[src/rtl/tx_link_seq.sv]
// Transmit link sequencer: code-group sync, multiframe-aligned ILA start, then user data,
// with SYNC_n decoding into error reports (short low runs) and resync requests (long runs).
module tx_link_seq #(
   parameter int SYNC_STAGES = 2
) (
   input  logic       CLK,
   input  logic       RST_n,
   input  logic       EN,
   input  logic [2:0] SUBCLASSV,
   input  logic       LMFC_SYNCED,
   input  logic [3:0] LMFC_ME,
   input  logic [7:0] ILA_DELAY,
   input  logic       ILA_DONE,
   input  logic [7:0] RESYNC_TH,
   input  logic       CLR_CNT,
   input  logic       SYNC_n,
   output logic [2:0] STATE,
   output logic       CGS_EN,
   output logic       ILA_START,
   output logic       DATA_EN,
   output logic       ERR_PULSE,
   output logic [7:0] ERR_CNT,
   output logic [7:0] RESYNC_CNT
);

   localparam logic [2:0] ST_IDLE    = 3'd0;
   localparam logic [2:0] ST_CGS     = 3'd1;
   localparam logic [2:0] ST_WAIT_MF = 3'd2;
   localparam logic [2:0] ST_DELAY   = 3'd3;
   localparam logic [2:0] ST_ILA     = 3'd4;
   localparam logic [2:0] ST_DATA    = 3'd5;

   logic       sync_reg [SYNC_STAGES];
   logic       sync_s;
   logic [2:0] state_reg, state_next;
   logic [7:0] dly_reg, dly_next;
   logic [7:0] run_reg, run_next;
   logic       ila_start_reg, ila_start_next;
   logic       err_pulse_reg, err_pulse_next;
   logic [7:0] err_cnt_reg, resync_cnt_reg;
   logic [2:0] subclass_reg;
   logic [7:0] ila_dly_reg;
   logic       err_inc, resync_inc, cfg_load, me_any;
   logic [7:0] run_inc, th_eff;

   genvar gi;
   generate
      for (gi = 0; gi < SYNC_STAGES; gi++) begin : g_sync
         if (gi == 0) begin : g_first
            always_ff @(posedge CLK or negedge RST_n) begin
               if (!RST_n) sync_reg[gi] <= 1'b0;
               else        sync_reg[gi] <= SYNC_n;
            end
         end else begin : g_next
            always_ff @(posedge CLK or negedge RST_n) begin
               if (!RST_n) sync_reg[gi] <= 1'b0;
               else        sync_reg[gi] <= sync_reg[gi-1];
            end
         end
      end
   endgenerate

   assign sync_s = sync_reg[SYNC_STAGES-1];
   assign me_any = |LMFC_ME;

   always_comb begin
      state_next     = state_reg;
      dly_next       = dly_reg;
      run_next       = run_reg;
      ila_start_next = 1'b0;
      err_pulse_next = 1'b0;
      err_inc        = 1'b0;
      resync_inc     = 1'b0;
      run_inc        = (run_reg == 8'hFF) ? run_reg : run_reg + 8'd1;
      // A zero threshold behaves as one: every low cycle in DATA is a resync.
      th_eff         = (RESYNC_TH == 8'd0) ? 8'd1 : RESYNC_TH;
      if (!EN) begin
         state_next = ST_IDLE;
         dly_next   = 8'd0;
         run_next   = 8'd0;
      end else begin
         case (state_reg)
            ST_IDLE: state_next = ST_CGS;
            ST_CGS: begin
               if (sync_s && (subclass_reg == 3'd0 || LMFC_SYNCED))
                  state_next = ST_WAIT_MF;
            end
            ST_WAIT_MF: begin
               if (!sync_s) begin
                  state_next = ST_CGS;
               end else if (me_any) begin
                  if (ila_dly_reg == 8'd0) begin
                     state_next     = ST_ILA;
                     ila_start_next = 1'b1;
                  end else begin
                     dly_next   = ila_dly_reg - 8'd1;
                     state_next = ST_DELAY;
                  end
               end
            end
            ST_DELAY: begin
               if (!sync_s) begin
                  state_next = ST_CGS;
                  dly_next   = 8'd0;
               end else if (me_any) begin
                  if (dly_reg == 8'd0) begin
                     state_next     = ST_ILA;
                     ila_start_next = 1'b1;
                  end else begin
                     dly_next = dly_reg - 8'd1;
                  end
               end
            end
            ST_ILA: begin
               if (!sync_s)       state_next = ST_CGS;
               else if (ILA_DONE) state_next = ST_DATA;
            end
            ST_DATA: begin
               if (!sync_s) begin
                  if (run_inc >= th_eff) begin
                     state_next = ST_CGS;
                     resync_inc = 1'b1;
                     run_next   = 8'd0;
                  end else begin
                     run_next = run_inc;
                  end
               end else begin
                  // A low run that ended short of the threshold is an error report.
                  if (run_reg != 8'd0) begin
                     err_pulse_next = 1'b1;
                     err_inc        = 1'b1;
                  end
                  run_next = 8'd0;
               end
            end
            default: state_next = ST_IDLE;
         endcase
      end
      cfg_load = (state_next == ST_CGS) && (state_reg != ST_CGS);
   end

   always_ff @(posedge CLK or negedge RST_n) begin
      if (!RST_n) begin
         state_reg      <= ST_IDLE;
         dly_reg        <= 8'd0;
         run_reg        <= 8'd0;
         ila_start_reg  <= 1'b0;
         err_pulse_reg  <= 1'b0;
         err_cnt_reg    <= 8'd0;
         resync_cnt_reg <= 8'd0;
         subclass_reg   <= 3'd0;
         ila_dly_reg    <= 8'd0;
      end else begin
         state_reg     <= state_next;
         dly_reg       <= dly_next;
         run_reg       <= run_next;
         ila_start_reg <= ila_start_next;
         err_pulse_reg <= err_pulse_next;
         // Link configuration is sampled only when (re)entering CGS.
         if (cfg_load) begin
            subclass_reg <= SUBCLASSV;
            ila_dly_reg  <= ILA_DELAY;
         end
         if (CLR_CNT)                              err_cnt_reg <= 8'd0;
         else if (err_inc && err_cnt_reg != 8'hFF) err_cnt_reg <= err_cnt_reg + 8'd1;
         if (CLR_CNT)                                       resync_cnt_reg <= 8'd0;
         else if (resync_inc && resync_cnt_reg != 8'hFF) resync_cnt_reg <= resync_cnt_reg + 8'd1;
      end
   end

   assign STATE      = state_reg;
   assign CGS_EN     = (state_reg == ST_CGS) || (state_reg == ST_WAIT_MF) || (state_reg == ST_DELAY);
   assign DATA_EN    = (state_reg == ST_DATA);
   assign ILA_START  = ila_start_reg;
   assign ERR_PULSE  = err_pulse_reg;
   assign ERR_CNT    = err_cnt_reg;
   assign RESYNC_CNT = resync_cnt_reg;

endmodule

[config.mk]
export PLATFORM = asap7
export DESIGN_NAME = tx_link_seq
export DESIGN_NICKNAME = d
export VERILOG_FILES = /design/src/rtl/tx_link_seq.sv
export SDC_FILE = /design/constraint.sdc
export NUM_CORES = 1
export LEC_CHECK = 0
export ABC_AREA = 1
export BUFFER_PORTS_ARGS = -buffer_cell BUFx2_ASAP7_75t_R
export CAP_MARGIN = 20
export CORE_AREA = 1 1 13.9 14.1
export CORNER = TC
export CTS_CLUSTER_DIAMETER = 5
export DETAILED_ROUTE_END_ITERATION = 12
export DIE_AREA = 0 0 14.9 15.1
export PLACE_DENSITY = 0.63
export SYNTH_ARGS = -nofsm -noshare
export SYNTH_HDL_FRONTEND = slang
export SYNTH_SLANG_ARGS = --single-unit
[constraint.sdc]
# times in ps, capacitances in fF
create_clock -name CLK -period 490 [get_ports CLK]
set_clock_uncertainty 15 [all_clocks]
set_input_delay 49 -clock CLK [delete_from_list [all_inputs] [get_ports CLK]]
set_output_delay 49 -clock CLK [all_outputs]
set_load 0.5 [all_outputs]
==> impl_metrics.env, run 1 <==
export IMPL_status="completed"
export IMPL_synth_xor_area_share_pct=4.56
export IMPL_rows=48
export IMPL_crit_path_max_fanout=11
export IMPL_area_growth_pct=17.7
export IMPL_final_cell_mix="75 x NAND2x1, 74 x INVx1, 67 x BUFx2"
export IMPL_reg2reg_to="ila_dly_reg[0]"
export IMPL_postCtsSetupRepairBufs=0
export IMPL_gr_usage_m2_pct=13.5
export IMPL_dr_pass1_iters=3
export IMPL_ir_drop_mv=1.75
export IMPL_cts_sinks=50
export IMPL_io_buffers=52
export IMPL_numCtsBuffers=5
export IMPL_critical_path_arrival_ps=487
export IMPL_hold_viol_final=0
export IMPL_num_vias=4012
export IMPL_critPathRequiredTime_ps=517
export IMPL_htreeDepth=2
export IMPL_wl_m2_um=434
export IMPL_period_share_pct=94.0
export IMPL_synth_comb_area_leader="simple AND/OR/NAND/NOR gates"
export IMPL_ios=53
export IMPL_drt_iter0_markers=79
export IMPL_leakage_nw=47.3
export IMPL_timing_slew_headroom_pct=29.0
export IMPL_cts_root_buffer="BUFx4"
export IMPL_grt_use_m3_pct=12.7
export IMPL_avgSynthCellArea_um2=0.123
export IMPL_drc=0
export IMPL_grt_pass1_wl_um=1810
export IMPL_die_x_um=14.9
export IMPL_hpwl_um=856
export IMPL_fin_nets=601
export IMPL_hp_start="SUBCLASSV[1]"
export IMPL_tns_ps=0
export IMPL_final_common_cell="NAND2x1"
export IMPL_cp_end_kind="flop"
export IMPL_hold_depth=4
export IMPL_ys_ff_latch=50
export IMPL_ys_warn_count=1
export IMPL_critical_path_class="reg2reg"
export IMPL_final_cells=668
export IMPL_fmax_mhz=2170
export IMPL_syn_inst=459
export IMPL_drv_slew=0
export IMPL_m4_usage_pct=1.42
export IMPL_final_layout_size_suffix_gt1_share_pct=23.6
export IMPL_cap_violations=0
export IMPL_grt_max_degree=51
export IMPL_initial_core_util_pct=34.0
export IMPL_yosysSeqAreaShare_pct=33.5
export IMPL_grt_pass1_vias=3909
export IMPL_min_period_ps=460
export IMPL_drt_vias_per_instance=6.01
export IMPL_clk_pin_slew_ps=34
export IMPL_grt_remaining_overflow=0
export IMPL_rsz0062_at_grt="false"
export IMPL_synth_compound_gate_area_share_pct=22.9
export IMPL_rrSetupSlack_ps=30
export IMPL_synth_area_um2=56.6
export IMPL_synthArstFlopShare_pct=100
export IMPL_die_area_um2=225
export IMPL_synth_ff_type="DFFASRHQNx1"
export IMPL_pwr_density_cell_nw_per_um2=4400
export IMPL_gp_congestion=0.551
export IMPL_worst_pin_slew_ps=227
export IMPL_hold_class="in2reg"
export IMPL_drt_wl_total_um=1060
export IMPL_cts_tree="done"
export IMPL_clock_latency_ps=62
export IMPL_wl_m3_um=537
export IMPL_wire_per_inst_um=1.59
export IMPL_busiest_layer="M2"
export IMPL_dpl_cell_count=645
export IMPL_synthDistinctLibCells=30
export IMPL_min_to="subclass_reg[1]"
export IMPL_antenna_left=0
export IMPL_r2r_cells=12
export IMPL_routed_wl_m4_um=61
export IMPL_grt_use_total_pct=5.99
export IMPL_synthAdderAreaFrac_pct=0
export IMPL_core_area_um2=167
export IMPL_start_kind="flop"
export IMPL_r2r_start="run_reg[0]"
export IMPL_die_h_um=15.1
export IMPL_diodes=0
export IMPL_synth_simple_gate_area_share_pct=31.1
export IMPL_setup_violations=0
export IMPL_cts_buffer_depth=2
cell families after synthesis:
logic type      after synthesis
xor+xnor                     16
simple gates                184
buf+inv                      89
compound gates              119
flops                        50
other cells                   1
Yosys cell counts (3+ instances only):
library cell / instances / share of area [%]
INVx1: 74 / 5.7
NOR2x1: 47 / 7.3
NAND3x1: 8 / 2.3
NAND2x2: 3 / 0.77
AOI21x1: 27 / 5.6
DFFASRHQNx1: 50 / 33
BUFx2: 9 / 1.2
AO21x1: 27 / 4.2
XOR2x2: 13 / 3.7
AOI22x1: 3 / 0.77
AND3x1: 13 / 2.0
BUFx3: 3 / 0.46
AND2x2: 15 / 2.3
OAI21x1: 45 / 9.3
NAND2x1: 75 / 12
OR3x1: 9 / 1.4
OA21x2: 14 / 2.5
OA211x2: 3 / 0.62
NOR3x1: 4 / 1.1
NOR2x2: 3 / 0.77
critical path, cell delays in order (launching register included):
cell	delay [ps]
DFFASRHQNx1	84
NOR2x2	34
NAND2x2	28
NOR2x2	30
NOR2x1	30
XOR2x2	33
NOR2x1	13
AOI21x1	16
NOR2x1	18
OAI21x1	26
AOI21x1	70
NAND2x1	21
NAND2x1	16
worst max path at each step:
stage / startpoint / endpoint / slack (ps) / depth (start not counted)
2_1_floorplan: run_reg[0] / ila_dly_reg[7] / 95 / 13
3_3_place_gp: run_reg[0] / ila_dly_reg[4] / 44 / 12
3_5_place_dp: run_reg[0] / ila_dly_reg[6] / 34 / 12
4_1_cts: run_reg[0] / ila_dly_reg[6] / 32 / 12
5_1_grt: run_reg[0] / ila_dly_reg[3] / 11 / 12
6_report: run_reg[0] / ila_dly_reg[0] / 30 / 12
through the flow:
step	utilization, %	instance area [um2]	setup WS [ps]	hold WS, ps	power (mW)
3_3_place_gp	38.7	64.4	43.6	31.8	0.224
5_1_grt	40.0	66.6	11.2	2.86	0.306
3_5_place_dp	38.7	64.4	33.8	32.5	0.226
2_1_floorplan	-	58.7	95.0	12.8	0.209
4_1_cts	39.9	66.5	32.4	0.0200	0.296
6_report	40.0	66.6	29.6	4.98	0.293
what timing repair did:
action	CTS	global route
endpoints found under the hold margin	15	1
resized for setup	0	0
setup endpoints to repair	0	0
hold buffers	14	1
routing by layer:
metal  vias to the layer above  share of wire, %
M1                        1628                 -
M2                        2204                41
M3                         149                51
M4                          31               5.8
M5                           0               2.5
M6                           0                 0
M7                           -                 0
cell type report:
| class | instances | area (um2) |
|---|---|---|
| repair buffers | 69 | 5.06 |
| clock buffers | 5 | 0.510 |
| tie cells | 50 | 2.19 |
| well taps | 96 | 2.80 |
| fillers | 832 | 100 |
| clock inverters | 3 | 0.554 |
| multi-input cells | 319 | 33.2 |
| flip-flops and latches | 50 | 19.0 |
| inverters | 76 | 3.35 |
power breakdown:
| part | switching (mW) | internal [mW] | leakage, nW |
|---|---|---|---|
| clock network | 0.0452 | 0.0232 | 1.05 |
| registers | 0.0135 | 0.0959 | 7.59 |
| logic | 0.0623 | 0.0526 | 38.7 |
| total | 0.121 | 0.172 | 47.3 |
(Power assumes the default switching activity.)
==> inputs of run 2 (changes only) <==
Settings changed: CTS_BUF_LIST set to BUFx16f_ASAP7_75t_R.
==> run 2 against run 1 <==
Net effect:
- sequential power about the same
- final area increased by 0.11%
- die area is the same
- final cell count is 2.1% lower
- clock power increased by 87%
- flip-flop and latch count unchanged
- power up 20%
- register-to-register slack improved by 7 ps
- largest cell class unchanged
- largest power group is now the clock network
==> impl_metrics.env, run 2 (synthesis results as in run 1) <==
export IMPL_clock_power_share_pct=36.4
export IMPL_m4_usage_pct=1.49
export IMPL_reg2reg_to="ila_dly_reg[0]"
export IMPL_worst_pin_slew_ps=228
export IMPL_critical_path_arrival_ps=461
export IMPL_setup_violations=0
export IMPL_clock_latency_ps=44
export IMPL_min_period_ps=454
export IMPL_rsz0062_at_grt="false"
export IMPL_total_power_mw=0.351
export IMPL_r2r_start="run_reg[0]"
export IMPL_drt_iter0_markers=99
export IMPL_die_area_um2=225
export IMPL_post_dp_cell_area_um2=64.4
export IMPL_pwr_density_cell_nw_per_um2=5270
export IMPL_grt_use_m3_pct=12.5
export IMPL_grt_remaining_overflow=0
export IMPL_cap_violations=0
export IMPL_wire_per_inst_um=1.62
export IMPL_hold_viol_final=0
export IMPL_critPathLaunch="run_reg[0]"
export IMPL_r2r_cells=12
export IMPL_gr_usage_m2_pct=13.4
export IMPL_diodes=0
export IMPL_switching_share_pct=36.4
export IMPL_final_layout_size_suffix_gt1_share_pct=21.7
export IMPL_cts_tree="done"
export IMPL_cts_sinks=50
export IMPL_tns_ps=0
export IMPL_hold_class="in2reg"
export IMPL_final_common_cell="NAND2x1"
export IMPL_postLayoutCellArea_um2=66.7
export IMPL_crit_end="ila_dly_reg[0]"
export IMPL_crit_path_max_fanout=11
export IMPL_initial_core_util_pct=34.0
export IMPL_start_kind="flop"
export IMPL_hpwl_um=856
export IMPL_fillers=829
export IMPL_area_growth_pct=17.8
export IMPL_htreeDepth=2
export IMPL_grt_max_degree=51
export IMPL_rrSetupSlack_ps=36
export IMPL_ir_drop_mv=3.10
export IMPL_die_x_um=14.9
export IMPL_cts_buffer_depth=2
export IMPL_clk_pin_slew_ps=16
export IMPL_dr_pass1_iters=4
export IMPL_io_buffers=52
export IMPL_die_h_um=15.1
export IMPL_hp_start="SYNC_n"
export IMPL_core_area_um2=167
export IMPL_timing_slew_headroom_pct=28.8
export IMPL_antenna_left=0
export IMPL_combPwrFrac_pct=32.2
export IMPL_leakage_nw=48.4
export IMPL_numCtsBuffers=5
export IMPL_fin_nets=587
export IMPL_num_vias=3979
export IMPL_drt_wl_total_um=1060
export IMPL_grt_pass1_wl_um=1780
export IMPL_drt_vias_per_instance=6.08
export IMPL_critical_path_class="reg2reg"
export IMPL_fmax_mhz=2200
export IMPL_grt_use_total_pct=5.95
export IMPL_busiest_layer="M2"
export IMPL_critPathRequiredTime_ps=497
export IMPL_drc=0
export IMPL_gp_congestion=0.551
export IMPL_drv_slew=0
export IMPL_final_cell_mix="75 x NAND2x1, 74 x INVx1, 53 x BUFx2"
export IMPL_grt_pass1_vias=3839
export IMPL_power_switching_mw=0.128
export IMPL_seq_power_share_pct=31.4
export IMPL_rows=48
export IMPL_cts_root_buffer="BUFx16f"
export IMPL_cp_end_kind="flop"
export IMPL_p_int_mw=0.223
export IMPL_period_share_pct=92.6
export IMPL_ios=53
export IMPL_status="completed"
run 2: worst max-delay path: stages, from the launching register on:
cell	delay, ps
DFFASRHQNx1	79
NOR2x2	34
NAND2x2	27
NOR2x2	30
NOR2x1	30
XOR2x2	33
NOR2x1	13
AOI21x1	16
NOR2x1	18
OAI21x1	26
AOI21x1	69
NAND2x1	21
NAND2x1	15
run 2: repair_timing:
item | 4_1_cts | 5_1_grt
hold buffers | 1 | 0
resized for setup | 0 | 0
setup buffers | 0 | 0
endpoints found under the hold margin | 1 | 0
run 2: worst min path at each step:
| stage | end | slack [ps] | depth (start not counted) |
|---|---|---|---|
| 4_1_cts | sync_reg[1] | 9 | 2 |
| 5_1_grt | sync_reg[1] | 8 | 2 |
| 6_report | sync_reg[1] | 9 | 2 |
| 2_1_floorplan | ERR_CNT[0] | 13 | 0 |
| 3_5_place_dp | sync_s | 32 | 1 |
| 3_3_place_gp | sync_s | 32 | 1 |
run 2: final cells by class:
type	count	area [um2]	share of cell area, %
multi-input combinational	319	33.2	49.8
sequential	50	19.0	28.4
timing repair buffer	55	4.04	6.06
inverter	76	3.35	5.03
tap	96	2.80	4.20
tie	50	2.19	3.28
clock buffer	5	1.60	2.41
clock inverter	3	0.554	0.831
run 2: power groups by stage:
stage	registers [mW]	logic (mW)	clock network, mW
global placement	0.112	0.112	0
CTS	0.111	0.114	0.130
finish	0.111	0.113	0.128
detailed placement	0.113	0.113	0
global route	0.112	0.120	0.132
floorplan	0.110	0.0992	0
run 2: metrics by stage:
step | worst slack [ps] | hold slack [ps] | utilization (%) | cells
2_1_floorplan | 95.0 | 12.8 | - | 508
6_report | 36.4 | 8.60 | 40.0 | 654
5_1_grt | 14.6 | 7.88 | 40.0 | 654
3_5_place_dp | 33.8 | 32.5 | 38.7 | 645
4_1_cts | 36.4 | 8.92 | 40.0 | 654
3_3_place_gp | 43.6 | 31.8 | 38.7 | 645
run 2: layer usage:
layer,part of all wire [%],wire (um)
M5,2.6,28
M2,40,427
M6,0,0
M4,6.5,69
M7,0,0
M3,50,533
==> inputs of run 3 (changes only) <==
Settings changed: PLACE_DENSITY 0.63 to not set.
==> run 3 against run 2 <==
Net effect:
- via count fell by 0.58%
- largest cell class unchanged
- flip-flop and latch count is the same
- critical endpoint is now ila_dly_reg[6]
- setup slack improved by 0.24 ps
- critical path type unchanged
==> impl_metrics.env, run 3 (synthesis results as in run 1) <==
export IMPL_drt_vias_per_instance=6.05
export IMPL_hold_buffers=1
export IMPL_diodes=0
export IMPL_rows=48
export IMPL_wire_per_inst_um=1.63
export IMPL_cap_violations=0
export IMPL_setup_violations=0
export IMPL_rsz0062_at_grt="false"
export IMPL_die_x_um=14.9
export IMPL_htreeDepth=2
export IMPL_hold_viol_final=0
export IMPL_cts_tree="done"
export IMPL_clock_latency_ps=42
export IMPL_die_h_um=15.1
export IMPL_critical_path_class="reg2reg"
export IMPL_drv_slew=0
export IMPL_hold_class="in2reg"
export IMPL_grt_use_total_pct=5.99
export IMPL_final_cell_mix="75 x NAND2x1, 74 x INVx1, 53 x BUFx2"
export IMPL_status="completed"
export IMPL_min_period_ps=453
export IMPL_worst_pin_slew_ps=222
export IMPL_die_area_um2=225
export IMPL_drc=0
export IMPL_pwr_density_cell_nw_per_um2=5260
export IMPL_grt_use_m3_pct=12.3
export IMPL_cp_end_kind="flop"
export IMPL_final_common_cell="NAND2x1"
export IMPL_cpMaxStageDelayCell="DFFASRHQNx1"
export IMPL_hpwl_um=864
export IMPL_ios=53
export IMPL_leakage_nw=48.3
export IMPL_drt_wl_total_um=1070
export IMPL_timing_slew_headroom_pct=30.7
export IMPL_drt_iter0_markers=101
export IMPL_critical_path_arrival_ps=461
export IMPL_start_kind="flop"
export IMPL_tns_ps=0
export IMPL_initial_core_util_pct=34.0
export IMPL_crit_top_cell="NOR2x1"
export IMPL_io_buffers=52
export IMPL_gp_congestion=0.583
export IMPL_num_vias=3956
export IMPL_critPathRequiredTime_ps=497
export IMPL_rrSetupSlack_ps=37
export IMPL_max_stage_delay_ps=79
export IMPL_grt_remaining_overflow=0
export IMPL_fmax_mhz=2210
export IMPL_dr_pass1_iters=2
export IMPL_ir_drop_mv=2.02
export IMPL_cts_root_buffer="BUFx16f"
export IMPL_gr_usage_m2_pct=13.6
export IMPL_postCtsSetupRepairBufs=0
export IMPL_final_layout_size_suffix_gt1_share_pct=21.7
export IMPL_antenna_left=0
export IMPL_cts_sinks=50
export IMPL_grt_pass1_vias=3844
export IMPL_crit_path_max_fanout=11
export IMPL_clk_pin_slew_ps=15
export IMPL_fin_nets=587
export IMPL_grt_max_degree=51
export IMPL_m4_usage_pct=1.52
export IMPL_total_power_mw=0.349
export IMPL_cts_buffer_depth=2
export IMPL_busiest_layer="M2"
export IMPL_period_share_pct=92.5
export IMPL_grt_pass1_wl_um=1780
export IMPL_path_cells="NOR2x2, NAND2x2, NOR2x2, NOR2x1, XOR2x2, NOR2x1, AOI21x1, NOR2x1, OAI21x1, AOI21x1, NAND2x1, NAND2x1"
export IMPL_core_area_um2=167
export IMPL_area_growth_pct=17.4
export IMPL_numCtsBuffers=5
export IMPL_post_cts_resized=0
-- run 3: changes by cell type in the layout (fill, tap and decap cells not counted) --
| cell | previous run | this run |
|---|---|---|
| CKINVDCx5p33 | 1 | 0 |
| INVx4 | 0 | 1 |
| INVx5 | 0 | 1 |
| INVx6 | 2 | 1 |
-- run 3: critical path, delay by kind of cell (launching register included) --
kind	cells	cell delay (ps)
and+or+nand+nor	8	190
AOI/OAI and AO/OA	3	110
DFF	1	79
xor gates and xnor gates	1	33
-- run 3: layer usage --
| metal | part of all wire, % | vias to the layer above | routed length, um |
|---|---|---|---|
| M1 | - | 1601 | - |
| M2 | 41 | 2164 | 435 |
| M3 | 50 | 162 | 535 |
| M4 | 6.2 | 29 | 66 |
| M5 | 3.0 | 0 | 32 |
| M6 | 0 | 0 | 0 |
| M7 | 0 | - | 0 |
-- run 3: final timing paths --
kind | start | end | cells past startpoint
hold reg to reg | sync_reg[1] | sync_s | 1
setup reg to reg | run_reg[0] | ila_dly_reg[6] | 12
hold / removal | SYNC_n | sync_reg[1] | 2
setup / recovery | run_reg[0] | ila_dly_reg[6] | 12
min in group asynchronous | RST_n | dly_reg[3] | 1
max in group asynchronous | RST_n | RESYNC_CNT[5] | 1
-- run 3: through the flow --
stage | std cells | worst slack, ps | hold slack (ps) | cell area (um2) | utilization, %
2_1_floorplan | 508 | 95.0 | 12.8 | 58.7 | -
3_5_place_dp | 645 | 31.3 | 32.5 | 64.4 | 38.7
5_1_grt | 654 | 12.9 | 7.58 | 66.4 | 39.9
3_3_place_gp | 645 | 43.4 | 32.2 | 64.4 | 38.7
4_1_cts | 654 | 34.7 | 9.73 | 66.4 | 39.9
6_report | 654 | 36.7 | 9.16 | 66.4 | 39.9
-- run 3: final cells by class --
class | instances | area (um2)
well taps | 96 | 2.80
inverters | 76 | 3.35
clock buffers | 5 | 1.60
fillers | 859 | 100
multi-input cells | 319 | 33.2
clock inverters | 3 | 0.306
repair buffers | 55 | 4.04
flip-flops and latches | 50 | 19.0
tie cells | 50 | 2.19
-- run 3: where the power goes --
part | switching, mW | internal, mW | total (mW)
clock network | 0.0510 | 0.0745 | 0.125
registers | 0.0138 | 0.0970 | 0.111
logic | 0.0617 | 0.0512 | 0.113
total | 0.127 | 0.223 | 0.349
